[config.mk]
export PLATFORM = asap7
export DESIGN_NAME = emissor_registro_flat
export DESIGN_NICKNAME = d
export VERILOG_FILES = /design/src/rtl/emissor_registro_if.sv /design/src/rtl/emissor_registro.sv /design/src/flat_wrapper.sv
export SDC_FILE = /design/constraint.sdc
export NUM_CORES = 1
export LEC_CHECK = 0
export BUFFER_PORTS_ARGS = -buffer_cell BUFx2_ASAP7_75t_R
export CORE_MARGIN = 1.5
export CORE_UTILIZATION = 45
export CORNER = BC
export DETAILED_ROUTE_END_ITERATION = 8
export PLACE_DENSITY = 0.67
export REMOVE_ABC_BUFFERS = 1
export SYNTH_ARGS = -nofsm -noshare
export SYNTH_HDL_FRONTEND = slang
export SYNTH_SLANG_ARGS = --single-unit
[constraint.sdc]
# times in ps, capacitances in fF
create_clock -name clk -period 200 [get_ports clk]
set_clock_uncertainty 15 [all_clocks]
set_input_delay 40 -clock clk [delete_from_list [all_inputs] [get_ports clk]]
set_output_delay 40 -clock clk [all_outputs]
set_load 2 [all_outputs]
[src/rtl/emissor_registro_if.sv]
// Bus bundle between the keypad/sequencer side and emissor_registro.
// hab/fim: a word on out_word is offered while hab=1, is taken when the latch raises fim, and the next word waits until fim has cleared.
interface emissor_registro_if #(
  parameter int DEPTH = 4
);
  localparam int CW = $clog2(DEPTH + 1);

  logic          wr_en;
  logic [3:0]    wr_oper;
  logic [3:0]    wr_dado;
  logic          full;
  logic          empty;
  logic [CW-1:0] count;
  logic [7:0]    out_word;
  logic          hab;
  logic          fim;
  logic          busy;
  logic          enviado;
  logic          erro;
  logic          clr_erro;
  logic [1:0]    fsm_state;

  modport master (
    output wr_en, wr_oper, wr_dado, fim, clr_erro,
    input  full, empty, count, out_word, hab, busy, enviado, erro, fsm_state
  );

  modport slave (
    input  wr_en, wr_oper, wr_dado, fim, clr_erro,
    output full, empty, count, out_word, hab, busy, enviado, erro, fsm_state
  );
endinterface

[src/rtl/emissor_registro.sv]
// Transmit side of the Hab/Fim operand-latch handshake: FIFO of {oper,dado} words fed to the latch.
// Optional drive timeout is enabled by defining EMISSOR_TIMEOUT_EN.
module emissor_registro #(
  parameter int DEPTH   = 4,
  parameter int TIMEOUT = 15
) (
  input logic          clk,
  input logic          rst,
  emissor_registro_if.slave bus
);
  localparam int CW = $clog2(DEPTH + 1);
  localparam int AW = $clog2(DEPTH);

  typedef enum logic [1:0] {
    IDLE    = 2'd0,
    DRIVE   = 2'd1,
    RELEASE = 2'd2
  } state_t;

  state_t        state, state_d;
  logic [7:0]    mem [DEPTH];
  logic [AW-1:0] wr_ptr, rd_ptr;
  logic [CW-1:0] cnt;
  logic          push, pop;
  logic [7:0]    out_word_q, out_word_d;
  logic          hab_q, hab_d;
  logic          enviado_q, enviado_d;
`ifdef EMISSOR_TIMEOUT_EN
  logic          erro_q, erro_d;
  logic [7:0]    timer, timer_d;
`endif

  assign bus.full      = (cnt == CW'(DEPTH));
  assign bus.empty     = (cnt == '0);
  assign bus.count     = cnt;
  assign bus.out_word  = out_word_q;
  assign bus.hab       = hab_q;
  assign bus.enviado   = enviado_q;
  assign bus.busy      = (state != IDLE);
  assign bus.fsm_state = state;
  assign push          = bus.wr_en && !bus.full;

`ifdef EMISSOR_TIMEOUT_EN
  assign bus.erro = erro_q;
`else
  logic unused_clr_erro;
  assign unused_clr_erro = bus.clr_erro;
  assign bus.erro        = 1'b0;
`endif

  always_comb begin
    state_d    = state;
    out_word_d = out_word_q;
    hab_d      = hab_q;
    enviado_d  = 1'b0;
    pop        = 1'b0;
`ifdef EMISSOR_TIMEOUT_EN
    timer_d    = timer;
    erro_d     = erro_q;
    if (bus.clr_erro) erro_d = 1'b0;
`endif
    case (state)
      IDLE: begin
        // A fim left high from the previous word holds us here until it clears.
        if (!bus.empty && !bus.fim) begin
          state_d    = DRIVE;
          out_word_d = mem[rd_ptr];
          pop        = 1'b1;
          hab_d      = 1'b1;
`ifdef EMISSOR_TIMEOUT_EN
          timer_d    = 8'd0;
`endif
        end
      end
      DRIVE: begin
        if (bus.fim) begin
          state_d   = RELEASE;
          hab_d     = 1'b0;
          enviado_d = 1'b1;
        end
`ifdef EMISSOR_TIMEOUT_EN
        else if (timer == 8'(TIMEOUT - 1)) begin
          // Word is abandoned; the timeout overrides a same-cycle clr_erro.
          state_d = RELEASE;
          hab_d   = 1'b0;
          erro_d  = 1'b1;
        end else begin
          timer_d = timer + 8'd1;
        end
`endif
      end
      RELEASE: begin
        if (!bus.fim) state_d = IDLE;
      end
      default: state_d = IDLE;
    endcase
  end

  always_ff @(posedge clk or posedge rst) begin
    if (rst) begin
      state      <= IDLE;
      out_word_q <= 8'h00;
      hab_q      <= 1'b0;
      enviado_q  <= 1'b0;
`ifdef EMISSOR_TIMEOUT_EN
      erro_q     <= 1'b0;
      timer      <= 8'd0;
`endif
    end else begin
      state      <= state_d;
      out_word_q <= out_word_d;
      hab_q      <= hab_d;
      enviado_q  <= enviado_d;
`ifdef EMISSOR_TIMEOUT_EN
      erro_q     <= erro_d;
      timer      <= timer_d;
`endif
    end
  end

  always_ff @(posedge clk or posedge rst) begin
    if (rst) begin
      wr_ptr <= '0;
      rd_ptr <= '0;
      cnt    <= '0;
    end else begin
      if (push) wr_ptr <= wr_ptr + AW'(1);
      if (pop)  rd_ptr <= rd_ptr + AW'(1);
      case ({push, pop})
        2'b10:   cnt <= cnt + CW'(1);
        2'b01:   cnt <= cnt - CW'(1);
        default: cnt <= cnt;
      endcase
    end
  end

  always_ff @(posedge clk) begin
    if (push) mem[wr_ptr] <= {bus.wr_oper, bus.wr_dado};
  end
endmodule

[src/flat_wrapper.sv]
// flat-port wrapper written by rule: the top's interface ports become plain ports
module emissor_registro_flat 
#(
  parameter int DEPTH   = 4,
  parameter int TIMEOUT = 15
)
  (clk, rst, bus_wr_en, bus_wr_oper, bus_wr_dado, bus_fim, bus_clr_erro, bus_full, bus_empty, bus_count, bus_out_word, bus_hab, bus_busy, bus_enviado, bus_erro, bus_fsm_state);
  emissor_registro_if #(.DEPTH(DEPTH)) bus_i ();
  input logic clk;
  input logic rst;
  input wire logic [$bits(bus_i.wr_en)-1:0] bus_wr_en;
  input wire logic [$bits(bus_i.wr_oper)-1:0] bus_wr_oper;
  input wire logic [$bits(bus_i.wr_dado)-1:0] bus_wr_dado;
  input wire logic [$bits(bus_i.fim)-1:0] bus_fim;
  input wire logic [$bits(bus_i.clr_erro)-1:0] bus_clr_erro;
  output wire logic [$bits(bus_i.full)-1:0] bus_full;
  output wire logic [$bits(bus_i.empty)-1:0] bus_empty;
  output wire logic [$bits(bus_i.count)-1:0] bus_count;
  output wire logic [$bits(bus_i.out_word)-1:0] bus_out_word;
  output wire logic [$bits(bus_i.hab)-1:0] bus_hab;
  output wire logic [$bits(bus_i.busy)-1:0] bus_busy;
  output wire logic [$bits(bus_i.enviado)-1:0] bus_enviado;
  output wire logic [$bits(bus_i.erro)-1:0] bus_erro;
  output wire logic [$bits(bus_i.fsm_state)-1:0] bus_fsm_state;
  assign bus_i.wr_en = bus_wr_en;
  assign bus_i.wr_oper = bus_wr_oper;
  assign bus_i.wr_dado = bus_wr_dado;
  assign bus_i.fim = bus_fim;
  assign bus_i.clr_erro = bus_clr_erro;
  assign bus_full = bus_i.full;
  assign bus_empty = bus_i.empty;
  assign bus_count = bus_i.count;
  assign bus_out_word = bus_i.out_word;
  assign bus_hab = bus_i.hab;
  assign bus_busy = bus_i.busy;
  assign bus_enviado = bus_i.enviado;
  assign bus_erro = bus_i.erro;
  assign bus_fsm_state = bus_i.fsm_state;
  emissor_registro #(.DEPTH(DEPTH), .TIMEOUT(TIMEOUT)) u_core (.clk(clk), .rst(rst), .bus(bus_i));
endmodule
==> results of run 1 <==
cells in the mapped netlist (all sizes together) (2+ instances only):
master     instances
AND2               3
AND3              18
AO21              33
BUF               16
DFFASRHQN         19
DFFHQN            32
INV               46
NAND2             21
NOR2              18
OA21               9
OA211             22
OR3                8
OR4                2
OR5                2
XNOR2              7
final timing paths:
kind	start	endpoint	slack [ps]	cells past startpoint
setup / recovery	u_core.bus.count[1]	bus_empty	-0.2	4
hold / removal	rst	u_core.bus.out_word[5]	9	2
setup reg to reg	u_core.bus.count[1]	u_core.bus.count[0]	7	5
hold reg to reg	u_core.bus.hab	u_core.bus.hab	24	1
max in group asynchronous	rst	u_core.wr_ptr[1]	137	2
min in group clk	bus_wr_oper[0]	u_core.mem[0][4]	10	3
cells by family after synthesis:
logic type / after synthesis / synth area share, %
DFF: 51 / 47.4
and+or+nand+nor: 74 / 19.5
other: 2 / 0.251
buffers and inverters: 62 / 10.1
xor gates and xnor gates: 8 / 3.68
AOI/OAI and AO/OA: 66 / 19.0
sequential cells by signal, summed over array words and instances, names as in the netlist:
| register | count |
|---|---|
| u_core.bus.enviado | 1 |
| u_core.bus.hab | 1 |
| u_core.rd_ptr | 2 |
| u_core.bus.out_word | 8 |
| u_core.mem | 32 |
| u_core.bus.count | 3 |
| u_core.wr_ptr | 2 |
| u_core.bus.fsm_state | 2 |
area by class of cell:
class	count	area, sq um
Fill cell	403	33.4
Sequential cell	51	16.5
Multi-Input combinational cell	148	14.8
Timing Repair Buffer	60	5.28
Inverter	46	2.14
Tap cell	64	1.87
Tie cell	20	0.875
Clock buffer	8	0.671
worst register-to-register path, stage by stage, from the launching register on:
cell and delay [ps]:
DFFASRHQNx1 48, BUFx3 21, NAND3x2 15, AND4x2 36, XNOR2x2 29, XNOR2x2 20
stage by stage:
stage / hold WS, ps / cells / util [%] / setup TNS [ps] / worst slack (ps)
6_report: 8.59 / 397 / 55.8 / -0.197 / -0.197
5_1_grt: 7.48 / 397 / 55.8 / -21.9 / -7.66
4_1_cts: 8.87 / 389 / 54.4 / -13.2 / -6.63
3_5_place_dp: 23.3 / 368 / 51.8 / -0.665 / -0.384
3_3_place_gp: 23.2 / 368 / 51.8 / 0 / 0.132
2_1_floorplan: 22.2 / 265 / - / -122 / -14.0
power groups by stage:
stage | registers, mW | clock network, mW | logic [mW]
floorplan | 0.912 | 0 | 0.757
global placement | 0.864 | 0 | 1.01
detailed placement | 0.865 | 0 | 1.02
CTS | 0.838 | 0.187 | 1.08
global route | 0.846 | 0.195 | 1.21
finish | 0.834 | 0.183 | 1.15
routing by layer:
layer | track usage (%) | vias to the layer above | routed length, um
M7 | 0 | - | 0
M6 | 0 | 0 | 0
M5 | 1.49 | 0 | 17
M4 | 1.91 | 18 | 49
M3 | 10.7 | 123 | 295
M2 | 13.3 | 1281 | 278
M1 | - | 969 | -
repair_timing:
action                                 in CTS  in global routing
setup endpoints to repair                  11                 17
setup buffers                               4                  8
endpoints found under the hold margin      18                  0
pin swaps                                   0                  2
hold buffers                                9                  0
gates resized for setup                     8                  9
==> metrics.txt, run 1 <==
status=finished with violations; failing checks=negative setup slack; WL final=640 um; CTS tree=built; Max Clock Freq=5.00 GHz; Crit. End Element=output pin; Iter 0 DRT Violations=68; Seq cells post-synth=51; Max-Cap Viols=0; Num CTS Buffers=5; gpl congestion=0.524; clock buffer depth=2; Die Wd=11.8 um; ys async rst share=37.3%; nature of the critical path startpoint=register; largest net degree at the start of global routing=34; HP Class=input port to async pin; sequential power share=38.4%; number of global-route vias before repair=2140; sequential share of the synthesized area=47.4%; largest cells by area after synthesis=DFFHQNx1 27%, DFFASRHQNx1 21%, AO21x1 8.3%; CTS Sinks=51; Tot Pwr=2.17 mW; CP peak stage delay=48 ps; top cell type's share of synthesized area=26.8%; worst skew pair latency=41 ps; Worst-path clk slew=32 ps; Power Density=51400 mW/mm^2; Placed Area=39.2 sq um; Port-buffer cells=29; via count=2391; Final nets=345; Sw Share=35.2%; Tmin final=200 ps; Worst Setup Path Type=register to output pin; layout cell share with drive strength beyond 1=35.7%; Worst Tran Pin Value=128 ps; post-synth cell types=27; P&R area growth vs syn=21.1%; TritonRoute pass-1 iters=4; die area=139 sq um; Comb pwr share=53.2%; Clock Power Share=8.4%; Slowest-stage cell, CP=DFFASRHQNx1; Primary FF master, synth=DFFHQNx1; crit path DAT=145 ps; Final Hold Vio Count=0; Critical Path, Cell by Cell=BUFx3 > NAND3x2 > INVx4 > BUFx6f; CP top delay family=flip-flops; # rows=32; worst-path fanout max=3; maximum VDD drop=10.3 mV; Cell Int Power=1.41 mW; slew margin rel.=59.9%; first-pass GRT wire length=1000 um; final instance area=42.2 sq um; DRT antenna net count=0; Psw=0.763 mW; Detailed Place HPWL=433 um; RSZ-0062 raised after global routing=yes; worst path bufs/invs=3; most common cell after layout, fill and taps aside=INVx1; core footprint=75.6 sq um; gr ovfl total=0; # IOs=32; Starting Density=46.1%; syn_area_per_cell=0.132 sq um; GRT Overall Usage=5.62%; H-tree depth=2; # DRC=0; Leakage=23.3 nW; Clock Tree Root=BUFx2; post-synth top area cell=DFFHQNx1; ant diodes=0; final setup fails=1; WL per Instance=1.61 um; final setup margin=-0.197 ps; Critical Path RT=145 ps; Syn Inst Count=263; most frequent cells in the layout=42 x INVx1, 40 x BUFx2, 33 x AO21x1; fin. max-slew vios=0; DR vias/cell=6.02; synth warn=1; Final Cycle Share=100%; die height=11.8 um; Post-Syn Area=34.8 sq um
No activity file was read; power rests on OpenSTA's default activity.
==> inputs of run 2 (changes only) <==
==> constraint.sdc (replaced) <==
# times in ps, capacitances in fF
create_clock -name clk -period 200 [get_ports clk]
set_clock_uncertainty 15 [all_clocks]
set_input_delay 20 -clock clk [delete_from_list [all_inputs] [get_ports clk]]
set_output_delay 20 -clock clk [all_outputs]
set_load 2 [all_outputs]
==> run 2 against run 1 <==
  * The flow finishes with violations (negative hold slack)
  * Hold slack worse by 9.0 ps
  * First-iteration DRC count down 16%
  * Count of clock-buffer cells in the layout unchanged
  * Combinational power down 9.6%
  * Sequential power up 2%
  * Core utilization down 0.71 points
  * Flip-flop and latch count unchanged
  * Register-to-register slack worse by 5 ps
  * Highest routed layer unchanged
==> metrics.txt, run 2 (synthesis results as in run 1) <==
status=finished with violations; failing checks=negative hold slack; Slowest-stage cell, CP=DFFASRHQNx1; first-pass GRT wire length=1010 um; Port-buffer cells=29; Worst Setup Path Type=register to register; Crit. End Element=register; # DRC=0; Sequential Area=16.5 sq um; gr ovfl total=0; layout cell share with drive strength beyond 1=35.8%; fin. max-slew vios=0; WL final=637 um; Iter 0 DRT Violations=57; total negative setup slack=0 ps; DRT antenna net count=0; most frequent cells in the layout=57 x BUFx2, 43 x INVx1, 33 x AO21x1; maximum VDD drop=9.34 mV; crit path DAT=216 ps; worst-path fanout max=6; Critical Path RT=218 ps; die height=11.8 um; number of global-route vias before repair=2117; RSZ-0062 raised after global routing=yes; GRT Overall Usage=5.67%; Worst-path clk slew=34 ps; CTS Sinks=51; CP top delay family=flip-flops; worst skew pair latency=42 ps; Reg with most FFs=u_core.mem; ant diodes=0; R2R Path Start=u_core.bus.count[0]; Detailed Place HPWL=432 um; Inst Count DP=369; final setup fails=0; Die Wd=11.8 um; nature of the critical path startpoint=register; WL per Instance=1.60 um; Leakage=22.3 nW; Final Cycle Share=98.8%; H-tree depth=2; max reg flops=32; Max-Cap Viols=0; Multi-input gate area=14.8 sq um; TritonRoute pass-1 iters=2; Hold Slack=-0.417 ps; CTS tree=built; die area=139 sq um; Worst Setup SP=u_core.bus.count[0]; # IOs=32; filler instances=411; Max Clock Freq=5.06 GHz; slew margin rel.=60.4%; post-CTS setup buffers=0; Starting Density=46.1%; Clock Tree Root=BUFx2; via count=2444; DR vias/cell=6.13; core footprint=75.6 sq um; Final Non-Filler Cells=399; fin util=55.1%; clock buffer depth=2; Worst Tran Pin Value=127 ps; Final Hold Vio Count=1; Post-Place Setup Slack=4.53 ps; Power Density=49800 mW/mm^2; Final nets=347; CP peak stage delay=65 ps; Critical Path, Cell by Cell=NAND3x2 > AND4x2 > XNOR2x2 > XNOR2x2; worst path bufs/invs=0; HP Class=input port to async pin; Tmin final=198 ps; Num CTS Buffers=5; # rows=32; critical path's most frequent cell=XNOR2x2; largest net degree at the start of global routing=34; most common cell after layout, fill and taps aside=BUFx2; gpl congestion=0.528; P&R area growth vs syn=19.5%; final setup margin=2.34 ps
run 2: cell count changes in the layout (fill, tap and decap cells not counted), sizes merged:
| cell | before | now |
|---|---|---|
| BUF | 68 | 70 |
run 2: worst reg2reg max path: stages (launching register included):
cell         delay [ps]
DFFASRHQNx1          65
NAND3x2              23
AND4x2               37
XNOR2x2              29
XNOR2x2              20
run 2: final timing paths:
| path | slack, ps | to | cells after the start |
|---|---|---|---|
| max in group asynchronous | 146 | u_core.bus.out_word[0] | 3 |
| worst min register to register | 24 | u_core.bus.hab | 1 |
| worst min-delay path | -0.4 | u_core.bus.out_word[5] | 3 |
| min in group clk | 1 | u_core.mem[0][3] | 4 |
| worst max-delay path | 2 | u_core.bus.count[0] | 4 |
| worst max register to register | 2 | u_core.bus.count[0] | 4 |
run 2: final cells by class:
class,count,area share (%)
Sequential cell,51,39.7
Multi-Input combinational cell,148,35.6
Timing Repair Buffer,62,11.5
Inverter,46,5.01
Tap cell,64,4.48
Tie cell,20,2.10
Clock buffer,8,1.61
run 2: power by group:
part | total (mW) | internal [mW] | switching [mW]
registers | 0.850 | 0.713 | 0.136
logic | 1.04 | 0.551 | 0.485
clock network | 0.187 | 0.0645 | 0.123
run 2: stage by stage:
stage | total power [mW] | area (sq um)
final | 2.07 | 41.7
after global routing | 2.15 | 41.7
after CTS | 2.07 | 41.4
after detailed placement | 1.88 | 39.3
after floorplan | 1.67 | 34.2
after global placement | 1.88 | 39.3
run 2: timing repair:
action,in CTS,in global routing
endpoints found under the hold margin,57,3
resized for setup,0,2
setup endpoints to repair,0,15
hold buffers,20,2
run 2: layer usage:
metal | track usage (%) | wire length (um) | vias to the layer above | share of wire [%]
M7 | 0 | 0 | - | 0
M6 | 0 | 0 | 0 | 0
M5 | 1.55 | 13 | 0 | 2.0
M4 | 1.62 | 53 | 18 | 8.3
M3 | 10.6 | 292 | 132 | 46
M2 | 14.1 | 277 | 1321 | 43
M1 | - | - | 973 | -
==> inputs of run 3 (changes only) <==
- clock period: 200 -> 170 ps (I/O delays scaled with it)
==> run 3 against run 2 <==
  * The flow finishes with violations (negative setup slack)
  * Combinational power increased by 45%
  * Clock power increased by 32%
  * Largest power group unchanged
  * Routed wire length up 11%
  * Critical path depth is 1 higher
  * Largest cell class unchanged
  * Register-to-register slack worse by 27 ps
==> metrics.txt, run 3 (synthesis results as in run 1) <==
Die Wd=11.8 um; Worst Setup Path Type=register to register; worst skew pair latency=44 ps; number of global-route vias before repair=2444; layout cell share with drive strength beyond 1=45.8%; max reg flops=32; WL final=709 um; DRT antenna net count=0; Starting Density=46.1%; Clock Tree Root=BUFx2; first-pass GRT wire length=1150 um; clock buffer depth=2; DR vias/cell=6.05; Worst-path clk slew=34 ps; Placed Area=41.0 sq um; TritonRoute pass-1 iters=4; slew margin rel.=60.0%; nature of the critical path startpoint=register; Iter 0 DRT Violations=33; maximum VDD drop=12.1 mV; fin util=61.5%; # IOs=32; core footprint=75.6 sq um; Worst Tran Pin Value=128 ps; Leakage=26.7 nW; GRT Overall Usage=6.34%; fin. max-slew vios=0; # rows=32; Final nets=385; Detailed Place HPWL=488 um; Crit. End Element=register; Max-Cap Viols=0; HP Class=input port to register; crit path DAT=213 ps; Port-buffer cells=29; Power Density=59400 mW/mm^2; CTS Sinks=51; CTS tree=built; worst-path fanout max=6; Reg with most FFs=u_core.mem; ant diodes=0; via count=2644; Num CTS Buffers=5; Final Cycle Share=115%; final setup fails=52; # DRC=0; final setup margin=-24.7 ps; final instance area=46.5 sq um; die area=139 sq um; H-tree depth=2; most frequent cells in the layout=60 x BUFx2, 40 x INVx1, 33 x AO21x1; largest net degree at the start of global routing=21; RSZ-0062 raised after global routing=yes; most common cell after layout, fill and taps aside=BUFx2; failing checks=negative setup slack; status=finished with violations; Tmin final=195 ps; WL per Instance=1.62 um; die height=11.8 um; gr ovfl total=0; Max Clock Freq=5.14 GHz; P&R area growth vs syn=33.3%; gpl congestion=0.525; Critical Path RT=189 ps; Final Hold Vio Count=0
[run 3: cell count changes in the layout (fill, tap and decap cells not counted), sizes merged]
cell  delta
BUF     +37
INV      +1
[run 3: what timing repair did]
action,4_1_cts,5_1_grt
pin swaps,13,4
cloned,1,1
hold buffers,31,0
resized for setup,16,18
setup buffers,7,3
hold endpoints to repair,57,0
setup endpoints to repair,54,55
[run 3: metal layers]
| metal | part of all wire, % | GRT usage [%] | vias to the layer above | wire [um] |
|---|---|---|---|---|
| M1 | - | - | 1049 | - |
| M2 | 41 | 14.8 | 1458 | 294 |
| M3 | 48 | 12.6 | 119 | 340 |
| M4 | 7.8 | 1.82 | 18 | 55 |
| M5 | 2.7 | 1.64 | 0 | 19 |
| M6 | 0 | 0 | 0 | 0 |
| M7 | 0 | 0 | - | 0 |
[run 3: area by class of cell]
class,instances,area (sq um)
tie cells,20,0.875
flip-flops and latches,51,16.5
well taps,64,1.87
repair buffers,100,8.82
clock buffers,7,0.714
inverters,46,2.16
fillers,441,29.1
clock inverters,1,0.0729
multi-input cells,148,15.4
[run 3: stage by stage]
stage / power (mW) / worst slack (ps) / std cells / hold WS, ps / TNS, ps
finish: 2.76 / -24.7 / 437 / 6.43 / -639
global route: 2.85 / -28.4 / 437 / 4.83 / -868
CTS: 2.68 / -23.4 / 433 / 5.50 / -550
detailed placement: 2.33 / -23.3 / 386 / 21.7 / -714
global placement: 2.32 / -20.7 / 386 / 22.1 / -658
floorplan: 1.96 / -44.0 / 265 / 4.27 / -1003
[run 3: critical path, cell delays in order, from the launching register on]
cell and delay [ps]:
DFFASRHQNx1 50, BUFx3 20, NAND3x2 16, AND4x2 36, XNOR2x2 28, XNOR2x2 20
[run 3: final timing paths]
| kind | startpoint | to | slack, ps | cells past startpoint |
|---|---|---|---|---|
| setup / recovery | u_core.bus.count[0] | u_core.bus.count[0] | -25 | 5 |
| min in group asynchronous | rst | u_core.rd_ptr[0] | 8 | 4 |
| setup reg to reg | u_core.bus.count[0] | u_core.bus.count[0] | -25 | 5 |
| hold / removal | bus_wr_en | u_core.bus.count[2] | 6 | 4 |
| hold reg to reg | u_core.bus.hab | u_core.bus.hab | 24 | 1 |
| max in group asynchronous | rst | u_core.bus.out_word[6] | 106 | 4 |
[run 3: report_power, final]
part	leakage [nW]	internal (mW)	total, mW	switching [mW]
logic	18.8	0.856	1.51	0.658
clock network	0.582	0.0981	0.247	0.149
registers	7.25	0.840	1.00	0.160
total	26.7	1.79	2.76	0.966
